--- src/rtl/cam_i2c_responder.sv ---
// -----------------------------------------------------------------------------
// cam_i2c_responder
//
// I2C/SCCB target that stands in for a camera sensor's control port. It decodes
// sensor-style transactions with a 16-bit register pointer and turns them into
// single-cycle accesses on a simple register bus.
//
// The block oversamples SCL/SDA with the system clock and never stretches SCL.
// Every protocol action is taken on an edge seen in the synchronised domain.
//
// Ports
//   clk        system clock, at least 16x the SCL rate
//   reset      asynchronous, active-low reset
//   scl_i      SCL pad input
//   sda_i      SDA pad input (the resolved open-drain line)
//   sda_oe     1 = pull SDA low, 0 = release
//   reg_addr   current 16-bit register pointer
//   reg_wdata  write data, valid while reg_we = 1
//   reg_we     one-cycle write strobe
//   reg_re     one-cycle read request; reg_rdata is sampled on the next clk
//   reg_rdata  read data returned by the register file
//   busy       1 from an addressed START until STOP
//
// Transaction shapes
//   write : S | DEV/W A | ADDR_HI A | ADDR_LO A | DATA A | DATA A ... | P
//   read  : S | DEV/W A | ADDR_HI A | ADDR_LO A | Sr | DEV/R A | DATA a ... DATA n | P
//   A read may also start directly (S | DEV/R ...) and uses the current pointer.
// -----------------------------------------------------------------------------
module cam_i2c_responder #(
  parameter logic [6:0] DEV_ADDR    = 7'h36,
  parameter int         SYNC_STAGES = 2
) (
  input  logic        clk,
  input  logic        reset,
  input  logic        scl_i,
  input  logic        sda_i,
  output logic        sda_oe,
  output logic [15:0] reg_addr,
  output logic [7:0]  reg_wdata,
  output logic        reg_we,
  output logic        reg_re,
  input  logic [7:0]  reg_rdata,
  output logic        busy
);

  // ---------------------------------------------------------------------------
  // Protocol states. Each *_ACK state spans from the SCL fall that opens the
  // acknowledge slot to the SCL fall that closes it.
  // ---------------------------------------------------------------------------
  typedef enum logic [3:0] {
    IDLE,
    DEV,
    DEV_ACK,
    RHI,
    RHI_ACK,
    RLO,
    RLO_ACK,
    WDATA,
    WDATA_ACK,
    RDATA,
    RD_MACK,
    IGNORE
  } state_t;

  state_t state;
  state_t state_nxt;

  // ---------------------------------------------------------------------------
  // Input synchronisers plus one history flop for edge detection
  // ---------------------------------------------------------------------------
  logic [SYNC_STAGES-1:0] scl_sync;
  logic [SYNC_STAGES-1:0] sda_sync;
  logic                   scl_prev;
  logic                   sda_prev;
  logic                   scl;
  logic                   sda;

  // NOTE: the synchronisers reset to 1 (the idle bus level) so that leaving
  // reset can never look like a START, STOP or SCL edge.
  always_ff @(posedge clk or negedge reset) begin
    if (!reset) begin
      scl_sync <= '1;
      sda_sync <= '1;
      scl_prev <= 1'b1;
      sda_prev <= 1'b1;
    end else begin
      // NOTE: non-blocking assignments make every flop sample the old value of
      // its neighbour, which is what turns this into a real shift chain.
      scl_sync <= {scl_sync[SYNC_STAGES-2:0], scl_i};
      sda_sync <= {sda_sync[SYNC_STAGES-2:0], sda_i};
      scl_prev <= scl;
      sda_prev <= sda;
    end
  end

  assign scl = scl_sync[SYNC_STAGES-1];
  assign sda = sda_sync[SYNC_STAGES-1];

  // Bus events in the synchronised domain. START/STOP need SCL high on both
  // samples so they can never coincide with an SCL edge.
  logic scl_rise;
  logic scl_fall;
  logic start_det;
  logic stop_det;

  assign scl_rise  =  scl & ~scl_prev;
  assign scl_fall  = ~scl &  scl_prev;
  assign start_det =  scl &  scl_prev &  sda_prev & ~sda;
  assign stop_det  =  scl &  scl_prev & ~sda_prev &  sda;

  // ---------------------------------------------------------------------------
  // Datapath registers
  // ---------------------------------------------------------------------------
  logic [7:0] shreg;     // receive shift register, MSB first
  logic [7:0] tx_sh;     // transmit shift register, bit 7 is on the wire
  logic [2:0] bit_cnt;   // data bits seen in the current byte
  logic       full;      // 8 bits seen; cleared at the SCL fall that opens ACK
  logic       rw;        // R/W bit of the last device-address byte

  logic [7:0] rx_byte;   // byte including the bit sampled on this SCL rise
  logic       last_rise; // SCL rise that carries the 8th data bit
  logic       byte_end;  // SCL fall that closes a complete byte
  logic       addr_match;
  logic       bit_state; // states in which data bits are clocked

  assign rx_byte    = {shreg[6:0], sda};
  assign last_rise  = scl_rise & (bit_cnt == 3'd7);
  assign byte_end   = scl_fall & full;
  assign addr_match = (shreg[7:1] == DEV_ADDR);
  assign bit_state  = (state == DEV) || (state == RHI) || (state == RLO) ||
                      (state == WDATA) || (state == RDATA);

  // ---------------------------------------------------------------------------
  // FSM process 1: state register and registered outputs
  // ---------------------------------------------------------------------------
  logic sda_oe_nxt;
  logic reg_we_nxt;
  logic reg_re_nxt;
  logic busy_nxt;

  always_ff @(posedge clk or negedge reset) begin
    if (!reset) begin
      state  <= IDLE;
      sda_oe <= 1'b0;
      reg_we <= 1'b0;
      reg_re <= 1'b0;
      busy   <= 1'b0;
    end else begin
      state  <= state_nxt;
      sda_oe <= sda_oe_nxt;
      reg_we <= reg_we_nxt;
      reg_re <= reg_re_nxt;
      busy   <= busy_nxt;
    end
  end

  // ---------------------------------------------------------------------------
  // FSM process 2: next-state logic. STOP beats START beats data handling.
  // ---------------------------------------------------------------------------
  always_comb begin
    // NOTE: the default first assignment keeps this block free of latches on
    // every path that does not change state.
    state_nxt = state;
    if (stop_det) begin
      state_nxt = IDLE;
    end else if (start_det) begin
      state_nxt = DEV;
    end else begin
      case (state)
        DEV:       if (byte_end) state_nxt = addr_match ? DEV_ACK : IGNORE;
        DEV_ACK:   if (scl_fall) state_nxt = rw ? RDATA : RHI;
        RHI:       if (byte_end) state_nxt = RHI_ACK;
        RHI_ACK:   if (scl_fall) state_nxt = RLO;
        RLO:       if (byte_end) state_nxt = RLO_ACK;
        RLO_ACK:   if (scl_fall) state_nxt = WDATA;
        WDATA:     if (byte_end) state_nxt = WDATA_ACK;
        WDATA_ACK: if (scl_fall) state_nxt = WDATA;
        RDATA:     if (byte_end) state_nxt = RD_MACK;
        RD_MACK: begin
          // A master NACK ends the read burst; an ACK continues at the fall.
          if (scl_rise && sda)  state_nxt = IGNORE;
          else if (scl_fall)    state_nxt = RDATA;
        end
        default:   state_nxt = state;   // IDLE, IGNORE wait for START/STOP
      endcase
    end
  end

  // ---------------------------------------------------------------------------
  // FSM process 3: next values of the registered outputs. sda_oe only moves on
  // an SCL fall, so the line is stable for the whole SCL-high phase.
  // ---------------------------------------------------------------------------
  always_comb begin
    sda_oe_nxt = sda_oe;
    reg_we_nxt = 1'b0;
    reg_re_nxt = 1'b0;
    busy_nxt   = busy;
    if (stop_det) begin
      sda_oe_nxt = 1'b0;
      busy_nxt   = 1'b0;
    end else if (!start_det) begin
      case (state)
        DEV: begin
          if (byte_end) begin
            sda_oe_nxt = addr_match;   // ACK only our own address
            busy_nxt   = addr_match;
          end
        end
        DEV_ACK: begin
          // The read request goes out at the ACK rise so the first data byte
          // is in tx_sh well before the fall that puts its MSB on the wire.
          if (scl_rise && rw) reg_re_nxt = 1'b1;
          if (scl_fall)       sda_oe_nxt = rw & ~tx_sh[7];
        end
        RHI, RLO: begin
          if (byte_end) sda_oe_nxt = 1'b1;
        end
        WDATA: begin
          if (last_rise) reg_we_nxt = 1'b1;
          if (byte_end)  sda_oe_nxt = 1'b1;
        end
        RHI_ACK, RLO_ACK, WDATA_ACK: begin
          if (scl_fall) sda_oe_nxt = 1'b0;
        end
        RDATA: begin
          // After the 8th bit, release the line for the master's ACK slot;
          // otherwise present the next bit (open drain: only 0 is driven).
          if (scl_fall) sda_oe_nxt = full ? 1'b0 : ~tx_sh[6];
        end
        RD_MACK: begin
          if (scl_rise) begin
            if (sda) busy_nxt   = 1'b0;
            else     reg_re_nxt = 1'b1;
          end
          if (scl_fall) sda_oe_nxt = ~tx_sh[7];
        end
        IGNORE: begin
          sda_oe_nxt = 1'b0;
          busy_nxt   = 1'b0;
        end
        default: begin
          sda_oe_nxt = 1'b0;
        end
      endcase
    end
  end

  // ---------------------------------------------------------------------------
  // Datapath: bit counting, shift registers and the register pointer
  // ---------------------------------------------------------------------------
  always_ff @(posedge clk or negedge reset) begin
    if (!reset) begin
      shreg     <= 8'h00;
      tx_sh     <= 8'h00;
      bit_cnt   <= 3'd0;
      full      <= 1'b0;
      rw        <= 1'b0;
      reg_addr  <= 16'h0000;
      reg_wdata <= 8'h00;
    end else begin
      // Transmit register: load the requested byte the clk after reg_re,
      // otherwise advance one bit at every fall inside a read byte.
      if (reg_re) begin
        tx_sh <= reg_rdata;
      end else if (state == RDATA && scl_fall && !full) begin
        tx_sh <= {tx_sh[6:0], 1'b0};
      end

      if (start_det || stop_det) begin
        // Abort any byte in flight; the pointer is kept across START.
        bit_cnt <= 3'd0;
        full    <= 1'b0;
      end else begin
        if (bit_state && scl_rise) begin
          shreg   <= rx_byte;
          bit_cnt <= bit_cnt + 3'd1;     // wraps to 0 after the 8th bit
          if (bit_cnt == 3'd7) begin
            full <= 1'b1;
            case (state)
              DEV:     rw              <= sda;
              RHI:     reg_addr[15:8]  <= rx_byte;
              RLO:     reg_addr[7:0]   <= rx_byte;
              WDATA:   reg_wdata       <= rx_byte;
              default: ;
            endcase
          end
        end

        if (byte_end) full <= 1'b0;

        // Auto-increment, wrapping naturally at 16 bits: after a written byte
        // has been acknowledged, and when the master ACKs a read byte.
        if (state == WDATA_ACK && scl_fall) begin
          reg_addr <= reg_addr + 16'd1;
        end
        if (state == RD_MACK && scl_rise && !sda) begin
          reg_addr <= reg_addr + 16'd1;
        end
      end
    end
  end

endmodule

--- config.mk ---
export PLATFORM = ihp-sg13g2
export DESIGN_NAME = cam_i2c_responder
export DESIGN_NICKNAME = d
export VERILOG_FILES = /design/src/rtl/cam_i2c_responder.sv
export SDC_FILE = /design/constraint.sdc
export NUM_CORES = 1
export LEC_CHECK = 0
export ABC_AREA = 1
export BUFFER_PORTS_ARGS = -buffer_cell sg13g2_buf_2
export CAP_MARGIN = 10
export CORE_MARGIN = 20
export CORE_UTILIZATION = 40
export CTS_BUF_LIST = sg13g2_buf_8
export DETAILED_ROUTE_END_ITERATION = 12
export PLACE_DENSITY = 0.64
export SYNTH_ARGS = -nofsm -noshare
export SYNTH_HDL_FRONTEND = slang
export SYNTH_SLANG_ARGS = --single-unit
--- constraint.sdc ---
create_clock -name clk -period 1.6 [get_ports clk]
set_input_delay 0 -clock clk [delete_from_list [all_inputs] [get_ports clk]]
set_output_delay 0 -clock clk [all_outputs]
set_load 0.005 [all_outputs]
# == Word level (Yosys, flattened, before mapping) ==
# Cells that the tools add are included.
# totals
word_cells,158
register_bits,59
in_bits,12
output_inout_bits,28
# op_classes
reduce_logical,37
n_mux,54
bitwise,17
n_eq_ne,31
n_addsub,2
# op_table
operator,count
$mux 16,4
$mux 4,14
$pmux 4 s9,1
$mux 8,4
$ne 4x4->1 const B,7
$mux 1,26
$ne 3x3->1 const B,7
$reduce_bool 3->1,6
$add 16x1->16 const B,1
$eq 4x3->1 const B,4
$eq 4x4->1 const B,4
$reduce_and 4->1,4
$reduce_bool 11->1,1
$and 1x1->1,10
$reduce_and 10->1,1
$eq 4x2->1 const B,2
$logic_and 1x1->1,8
$eq 7x6->1 const B,1
$not 1->1,7
$reduce_and 7->1,1
$mux 3,2
$pmux 1 s6,1
$reduce_or 3->1,2
$logic_or 1x1->1,5
other kinds (15),18

# == Longest topological paths before layout ==
# Gate-level depths: netlist (run 1).
# logic_depth
word_depth,9
depth_mapped,13
mapped_depth_nobuf,13

# == Worst setup path before layout (run 1) ==
# OpenSTA, ideal clock, no wires.
# synth_path
path_type,register to register
startpoint,reg reg_addr[1]
endpoint,reg reg_addr[15]
period_less_slack_ns,1.381
t_required_ns,1.481
arrival_ns,1.262
setup_ns,0.119
path_buffers,0
path_stages_with_launch,11
slack_ns,0.219
cell_sequence,dfrbpq_1 > nand2_2 > nor3_2 > nand4_1 > nor3_2 > nand4_1 > nor3_2 > nand2_2 > nand2_1 > nand3_1 > nand2_1
# synth_via
elab_chain_cells,3
# synth_lines
element,line_no,text
"start, declared",38,"output logic [15:0] reg_addr,"
"start signal, assigned",282,RLO: reg_addr[7:0] <= rx_byte;
"start signal, assigned",294,reg_addr <= reg_addr + 16'd1;
"start signal, assigned",297,reg_addr <= reg_addr + 16'd1;
$add 16x1->16 (*),"294, 297",
$mux 16,293,if (state == WDATA_ACK && scl_fall) begin
$mux 16 (*),296,if (state == RD_MACK && scl_rise && !sda) begin
# Every way passes the cells marked *; elsewhere a longest branch is shown, timed or not.
# A chain may end at the register's enable or synchronous reset.

# == Worst setup path in the final report (run 1) ==
# layout_path
startpoint,reg state[0]
endpoint,reg reg_addr[15]
# layout_via
elab_chain_cells,8
word_cells_on_any_way,21
cone_classes,eq/ne: 7; mux: 2; reduce/logical: 12
# layout_lines
element,line_no,text
"start, declared",65,state_t state;
"start signal, assigned",149,state <= state_nxt;
$eq 4x1->1 or $eq 4x2->1 (tied branches),"130, 279",
$logic_or 1x1->1 (3 in series),130,assign bit_state = (state == DEV) || (state == RHI) || (state == RLO) ||
$logic_or 1x1->1,131,(state == WDATA) || (state == RDATA);
$logic_and 1x1->1,274,if (bit_state && scl_rise) begin
$reduce_bool 3->1 (no source line),n/a,
$reduce_and 4->1 (no source line),n/a,
"end signal, assigned",281,RHI: reg_addr[15:8] <= rx_byte;
"end signal, assigned",294,
"end signal, assigned",297,
# Parallel ways exist; a longest one is shown, timed or not.

==> results.toml, run 1 <==
[timing]
drv_fanout = 1
slew_headroom_pct = 83.80
clock_skew_ns = 0.005101
max_freq_mhz = 678.8
finalMaxSlewViolations = 0
period_minus_slack_ns = 1.473
tightestPinTransition_ns = 0.4062
period_share_pct = 92.07
finalSetupViolCount = 0
finalHoldViolCount = 0

[floorplan]
initial_utilization_pct = 41.20
io_pins = 40
die_w_um = 156.5
core-area_um2 = 13170
die_height_um = 156.5
die_area_um2 = 24490
nWellTaps = 0
rows = 30

[cells_and_area]
fin_util_pct = 49.93
antenna_cells = 0
drive_gt1_share_pct = 17.95
fin_nets = 477
areaGrowthSynthToFinish_pct = 21.20

[global_route]
grt_max_degree = 17
antenna_found_initial = 0
first_global_vias = 2771
grt_pass1_wl_um = 16110
grt_usage_pct = 5.844
grt-ovfl-total = 0

[placed_design]
place.gp.congestion = 0.4887
numPortBuffers = 39
post-dp-hpwl_um = 7872

[clock_tree]
path_clk_slew_ns = 0.03
worstSkewPairLatency_ns = 0.22
cts_root_buf = "buf_8"
cts_buffer_depth = 2
numCtsBuffers = 17
clkSinkCount = 59
cts-htree-levels = 4
cts_tree = "built"

[worst_setup_path]
path_class = "reg2reg"
path_cells = "inv_2 -> nor2_2 -> nand2_2 -> o21ai_1 -> nand2_2 -> nor2b_2 -> and2_2 -> nand2_2 -> nor2_2 -> nor2_2 -> buf_1 -> a22oi_1 -> nand2_1"
crit_slowest_cell = "dfrbpq_1"
worst-path-buf-inv = 2
cp.required_ns = 1.70
cp.arrival_ns = 1.57
cp-start-kind = "register"
cp-end-kind = "register"
critical-path-max-stage-delay_ns = 0.21
regToRegSetupSlack_ns = 0.13
path_delay_family = "simple AND/OR/NAND/NOR gates"
crit_fanout = 6

[detailed_routing]
wire_per_inst_um = 21.59
ant_nets = 0
drt-pass1-iter-count = 4
drt_iter0_markers = 188
drc_errors = 0
num_vias = 2748
vias_per_cell = 5.872
drt-total-wl_um = 10100

[logic_synthesis]
syn-cell-area_um2 = 5427
ys_seq_area_share_pct = 53.26
syn_nets = 380
netlist_top_cells_count = "nand2_1, dfrbpq_1, inv_1, o21ai_1, nor2_1"
synth-main-ff-cell = "dfrbpq_1"
synth_area_leaders = "dfrbpq_1, nand2_1, o21ai_1"
post-synth-top-count-cell = "nand2_1"
yosysWarnings = 1
synth_top_area_share_pct = 53.26
synth_top_cell_by_area = "dfrbpq_1"
synth_area_per_cell_um2 = 14.75
syn_inst = 368
yosysUniqueCellTypes = 26
ys_seq_elements = 59

[flow_run]
cap_violations = 0

[power_and_ir_drop]
leakage_nw = 442.4
totalPowerFinal_mw = 4.554
irDropWorstVdd_mv = 14.47
powerDensity_nw_per_um2 = 692.4

[hold_path]
min-delay-path-class = "in2reg"

[outcome]
status = "finished, violations left"
violations = "max-fanout violations"
==> state kept, by name (all words and copies together), names as in the netlist, 2 cells and up <==
signal and count:
reg_wdata 8, scl_sync 2, tx_sh 8, shreg 8, sda_sync 2, reg_addr 16, state 4, bit_cnt 3
==> stage by stage <==
| stage | cells | TNS, ns | hold slack (ns) | worst slack [ns] | instance area, µm² |
|---|---|---|---|---|---|
| 2_1_floorplan | 368 | 0 | 0.05084 | 0.2191 | 5427 |
| 3_3_place_gp | 428 | 0 | 0.1109 | 0.1495 | 5944 |
| 3_5_place_dp | 428 | 0 | 0.1109 | 0.1257 | 5944 |
| 4_1_cts | 455 | 0 | 0.03051 | 0.1174 | 6454 |
| 5_1_grt | 468 | -0.05898 | 0.02298 | -0.02086 | 6577 |
| 6_report | 468 | 0 | 0.03958 | 0.1269 | 6577 |
==> metal layers <==
| layer | vias up | track usage [%] | routed length [µm] |
|---|---|---|---|
| Metal3 | 78 | 10.25 | 4862 |
| Metal1 | 1451 | - | - |
| Metal4 | 0 | 0 | 333 |
| Metal5 | - | 0 | 0 |
| Metal2 | 1219 | 13.47 | 4907 |
==> logic make-up after synthesis <==
kind of cell / after synthesis / synth area share [%]
buffers and inverters: 58 / 6.386
DFF: 59 / 53.26
and+or+nand+nor: 183 / 28.39
AOI/OAI and AO/OA: 66 / 11.30
muxes: 2 / 0.6687
==> power breakdown <==
group,internal (mW),switching (mW)
Combinational,0.336,0.503
Sequential,2.40,0.117
Clock,0.779,0.416
==> cell type report <==
class / count / area [µm²]
fill: 798 / 6595
sequential: 59 / 2892
multi-input combinational: 251 / 2203
timing repair buffer: 84 / 762.0
clock buffer: 17 / 401.0
inverter: 52 / 292.1
clock inverter: 5 / 27.22
==> worst min-delay path, delay by kind of cell <==
family,cells,cell delay (ns)
AO/OA/AOI/OAI,2,0.09
AND/OR/NAND/NOR,2,0.08
buffers and inverters,1,0.06
==> repair_timing <==
| item | CTS | global route |
|---|---|---|
| gates resized for setup | 0 | 8 |
| setup buffers | 0 | 13 |
| endpoints found under the hold margin | 5 | 0 |
| hold buffers | 5 | 0 |
| endpoints found under the setup margin | 0 | 22 |
==> placed cells by master, fill, tap and decap left out, drive strengths merged, types with 3 or more instances in the layout <==
master,synthesis,layout
nand2,80,80
nor3,8,8
o21ai,46,46
nor2,39,39
a21oi,12,12
inv,52,57
a22oi,8,8
nand3b,3,3
dlygate4sd3,0,5
nand2b,10,10
dfrbpq,59,59
nand3,28,28
buf,6,96
nor2b,4,4
nand4,5,5
nor4,3,3
==> final timing paths <==
kind                         startpoint  depth (start not counted)            to
max                            state[0]                         13  reg_addr[15]
min                        reg_rdata[5]                          5      tx_sh[5]
max reg2reg                    state[0]                         13  reg_addr[15]
min reg2reg                 scl_sync[0]                          0   scl_sync[1]
max in group asynchronous         reset                          3        sda_oe
min in group asynchronous         reset                          2  reg_wdata[6]
Note: power is estimated with default switching activity, not from simulation.
==> run 2, diff against run 1 <==
BUFFER_PORTS_ARGS = default   (was -buffer_cell sg13g2_buf_2)
DONT_BUFFER_PORTS = 1   (was default)
PLACE_DENSITY = 0.6   (was 0.64)
==> run 2 against run 1 <==
  * The run still ends with max-fanout violations unresolved
  * Design area shrank 5.9%
  * Hold slack gained 0.14 ns
  * Combinational power shrank 6.9%
  * Clock skew shrank 0.00091 ns
  * Non-clock buffer count shrank 53
  * Routed wire length shrank 2.9%
  * Largest cell class unchanged
  * Sequential share of layout area grew 2.7 points
  * Register-to-register slack lost 0.02 ns
  * Clock-buffer cell count is the same
==> results.toml, run 2 (synthesis gave the netlist of run 1 again) <==
[outcome]
status = "finished, violations left"
violations = "max-fanout violations"

[worst_setup_path]
cp.arrival_ns = 1.58
cp-end-kind = "register"
crit_fanout = 4
cp-start-kind = "register"
path_class = "reg2reg"
cp.required_ns = 1.68

[detailed_routing]
drt-pass1-iter-count = 4
ant_nets = 0
drt_iter0_markers = 134
num_vias = 2585
vias_per_cell = 6.229
drc_errors = 0
drt-total-wl_um = 9811
wire_per_inst_um = 23.64

[clock_tree]
clkSinkCount = 59
cts_root_buf = "buf_8"
worstSkewPairLatency_ns = 0.22
cts-htree-levels = 4
cts_buffer_depth = 2
cts_tree = "built"
path_clk_slew_ns = 0.03
numCtsBuffers = 17

[floorplan]
die_height_um = 156.5
die_area_um2 = 24490
die_w_um = 156.5
core-area_um2 = 13170
io_pins = 40
rows = 30
initial_utilization_pct = 41.20
nWellTaps = 0

[cells_and_area]
largest_register_ffs = 16
drive_gt1_share_pct = 9.639
areaGrowthSynthToFinish_pct = 14.04
final_common_cell = "nand2_1"
regMostFlops = "reg_addr"
layout_common_cells = "nand2_1, dfrbpq_1, inv_1"
antenna_cells = 0
fin_nets = 424

[global_route]
grt-ovfl-total = 0
grt_max_degree = 60
first_global_vias = 2598
grt_usage_pct = 5.820
antenna_found_initial = 0
grt_pass1_wl_um = 15780

[timing]
finalSetupViolCount = 0
clock_skew_ns = 0.004190
max_freq_mhz = 668.7
period_share_pct = 93.46
drv_fanout = 2
timing.hold.ws_ns = 0.1811
grt_setup_unrepaired = "false"
finalHoldViolCount = 0
slew_headroom_pct = 85.15
period_minus_slack_ns = 1.495
finalMaxSlewViolations = 0
setup_ws_ns = 0.1046
tightestPinTransition_ns = 0.3723
setup_tns_ns = 0

[placed_design]
place.gp.congestion = 0.4878
post-dp-hpwl_um = 7279
numPortBuffers = 0
dp_slack_ns = 0.1281

[flow_run]
cap_violations = 0

[power_and_ir_drop]
irDropWorstVdd_mv = 8.088
powerDensity_nw_per_um2 = 728.7
leakage_nw = 464.8

[hold_path]
min-delay-path-class = "in2reg"
[run 2: layer usage]
metal | global-route usage, % | wire length [µm] | vias to the layer above
Metal5 | 0 | 2 | -
Metal4 | 0.09497 | 294 | 2
Metal3 | 9.571 | 4675 | 59
Metal2 | 14.15 | 4838 | 1181
Metal1 | - | - | 1343
[run 2: final cells by class]
cell class / instances / area (µm²)
timing repair buffer: 31 / 381.0
inverter: 52 / 292.1
clock buffer: 17 / 401.0
sequential: 59 / 2890
clock inverter: 5 / 27.22
multi-input combinational: 251 / 2197
fill: 803 / 6984
[run 2: stage by stage]
stage | total power [mW] | utilization (%) | cells | instance area, µm²
global placement | 3.270 | 41.85 | 379 | 5512
finish | 4.510 | 46.98 | 415 | 6189
detailed placement | 3.277 | 41.85 | 379 | 5512
CTS | 4.511 | 46.34 | 411 | 6104
global route | 4.728 | 46.98 | 415 | 6189
floorplan | 3.067 | - | 368 | 5427
[run 2: power breakdown]
group          internal (mW)  switching [mW]  total (mW)
logic                  0.299           0.483       0.781
clock network          0.779           0.422        1.20
registers               2.40           0.126        2.53
total                   3.48            1.03        4.51
[run 2: what timing repair did]
item	CTS	global route
setup buffers	0	2
endpoints found under the hold margin	69	59
gates resized for setup	0	2
hold buffers	10	2
endpoints found under the setup margin	0	13
[run 2: final timing paths]
check	cells past startpoint	to	slack (ns)	start
worst max-delay path	11	state[0]	0.10	state[1]
worst min register to register	0	scl_sync[1]	0.19	scl_sync[0]
worst max register to register	11	state[0]	0.10	state[1]
max in group asynchronous	2	state[1]	1.09	reset
min in group asynchronous	2	shreg[6]	0.47	reset
worst min-delay path	2	scl_sync[0]	0.18	scl_i
[run 2: worst max-delay path: stages, from the launching register on]
cell and delay [ns]:
dfrbpq_1 0.23, inv_1 0.11, nand2_1 0.07, nor2_1 0.09
a21oi_1 0.10, and2_1 0.15, nand4_1 0.16, nand2_1 0.06
nand2_1 0.11, nand2_1 0.12, nand3b_1 0.11, o21ai_1 0.05
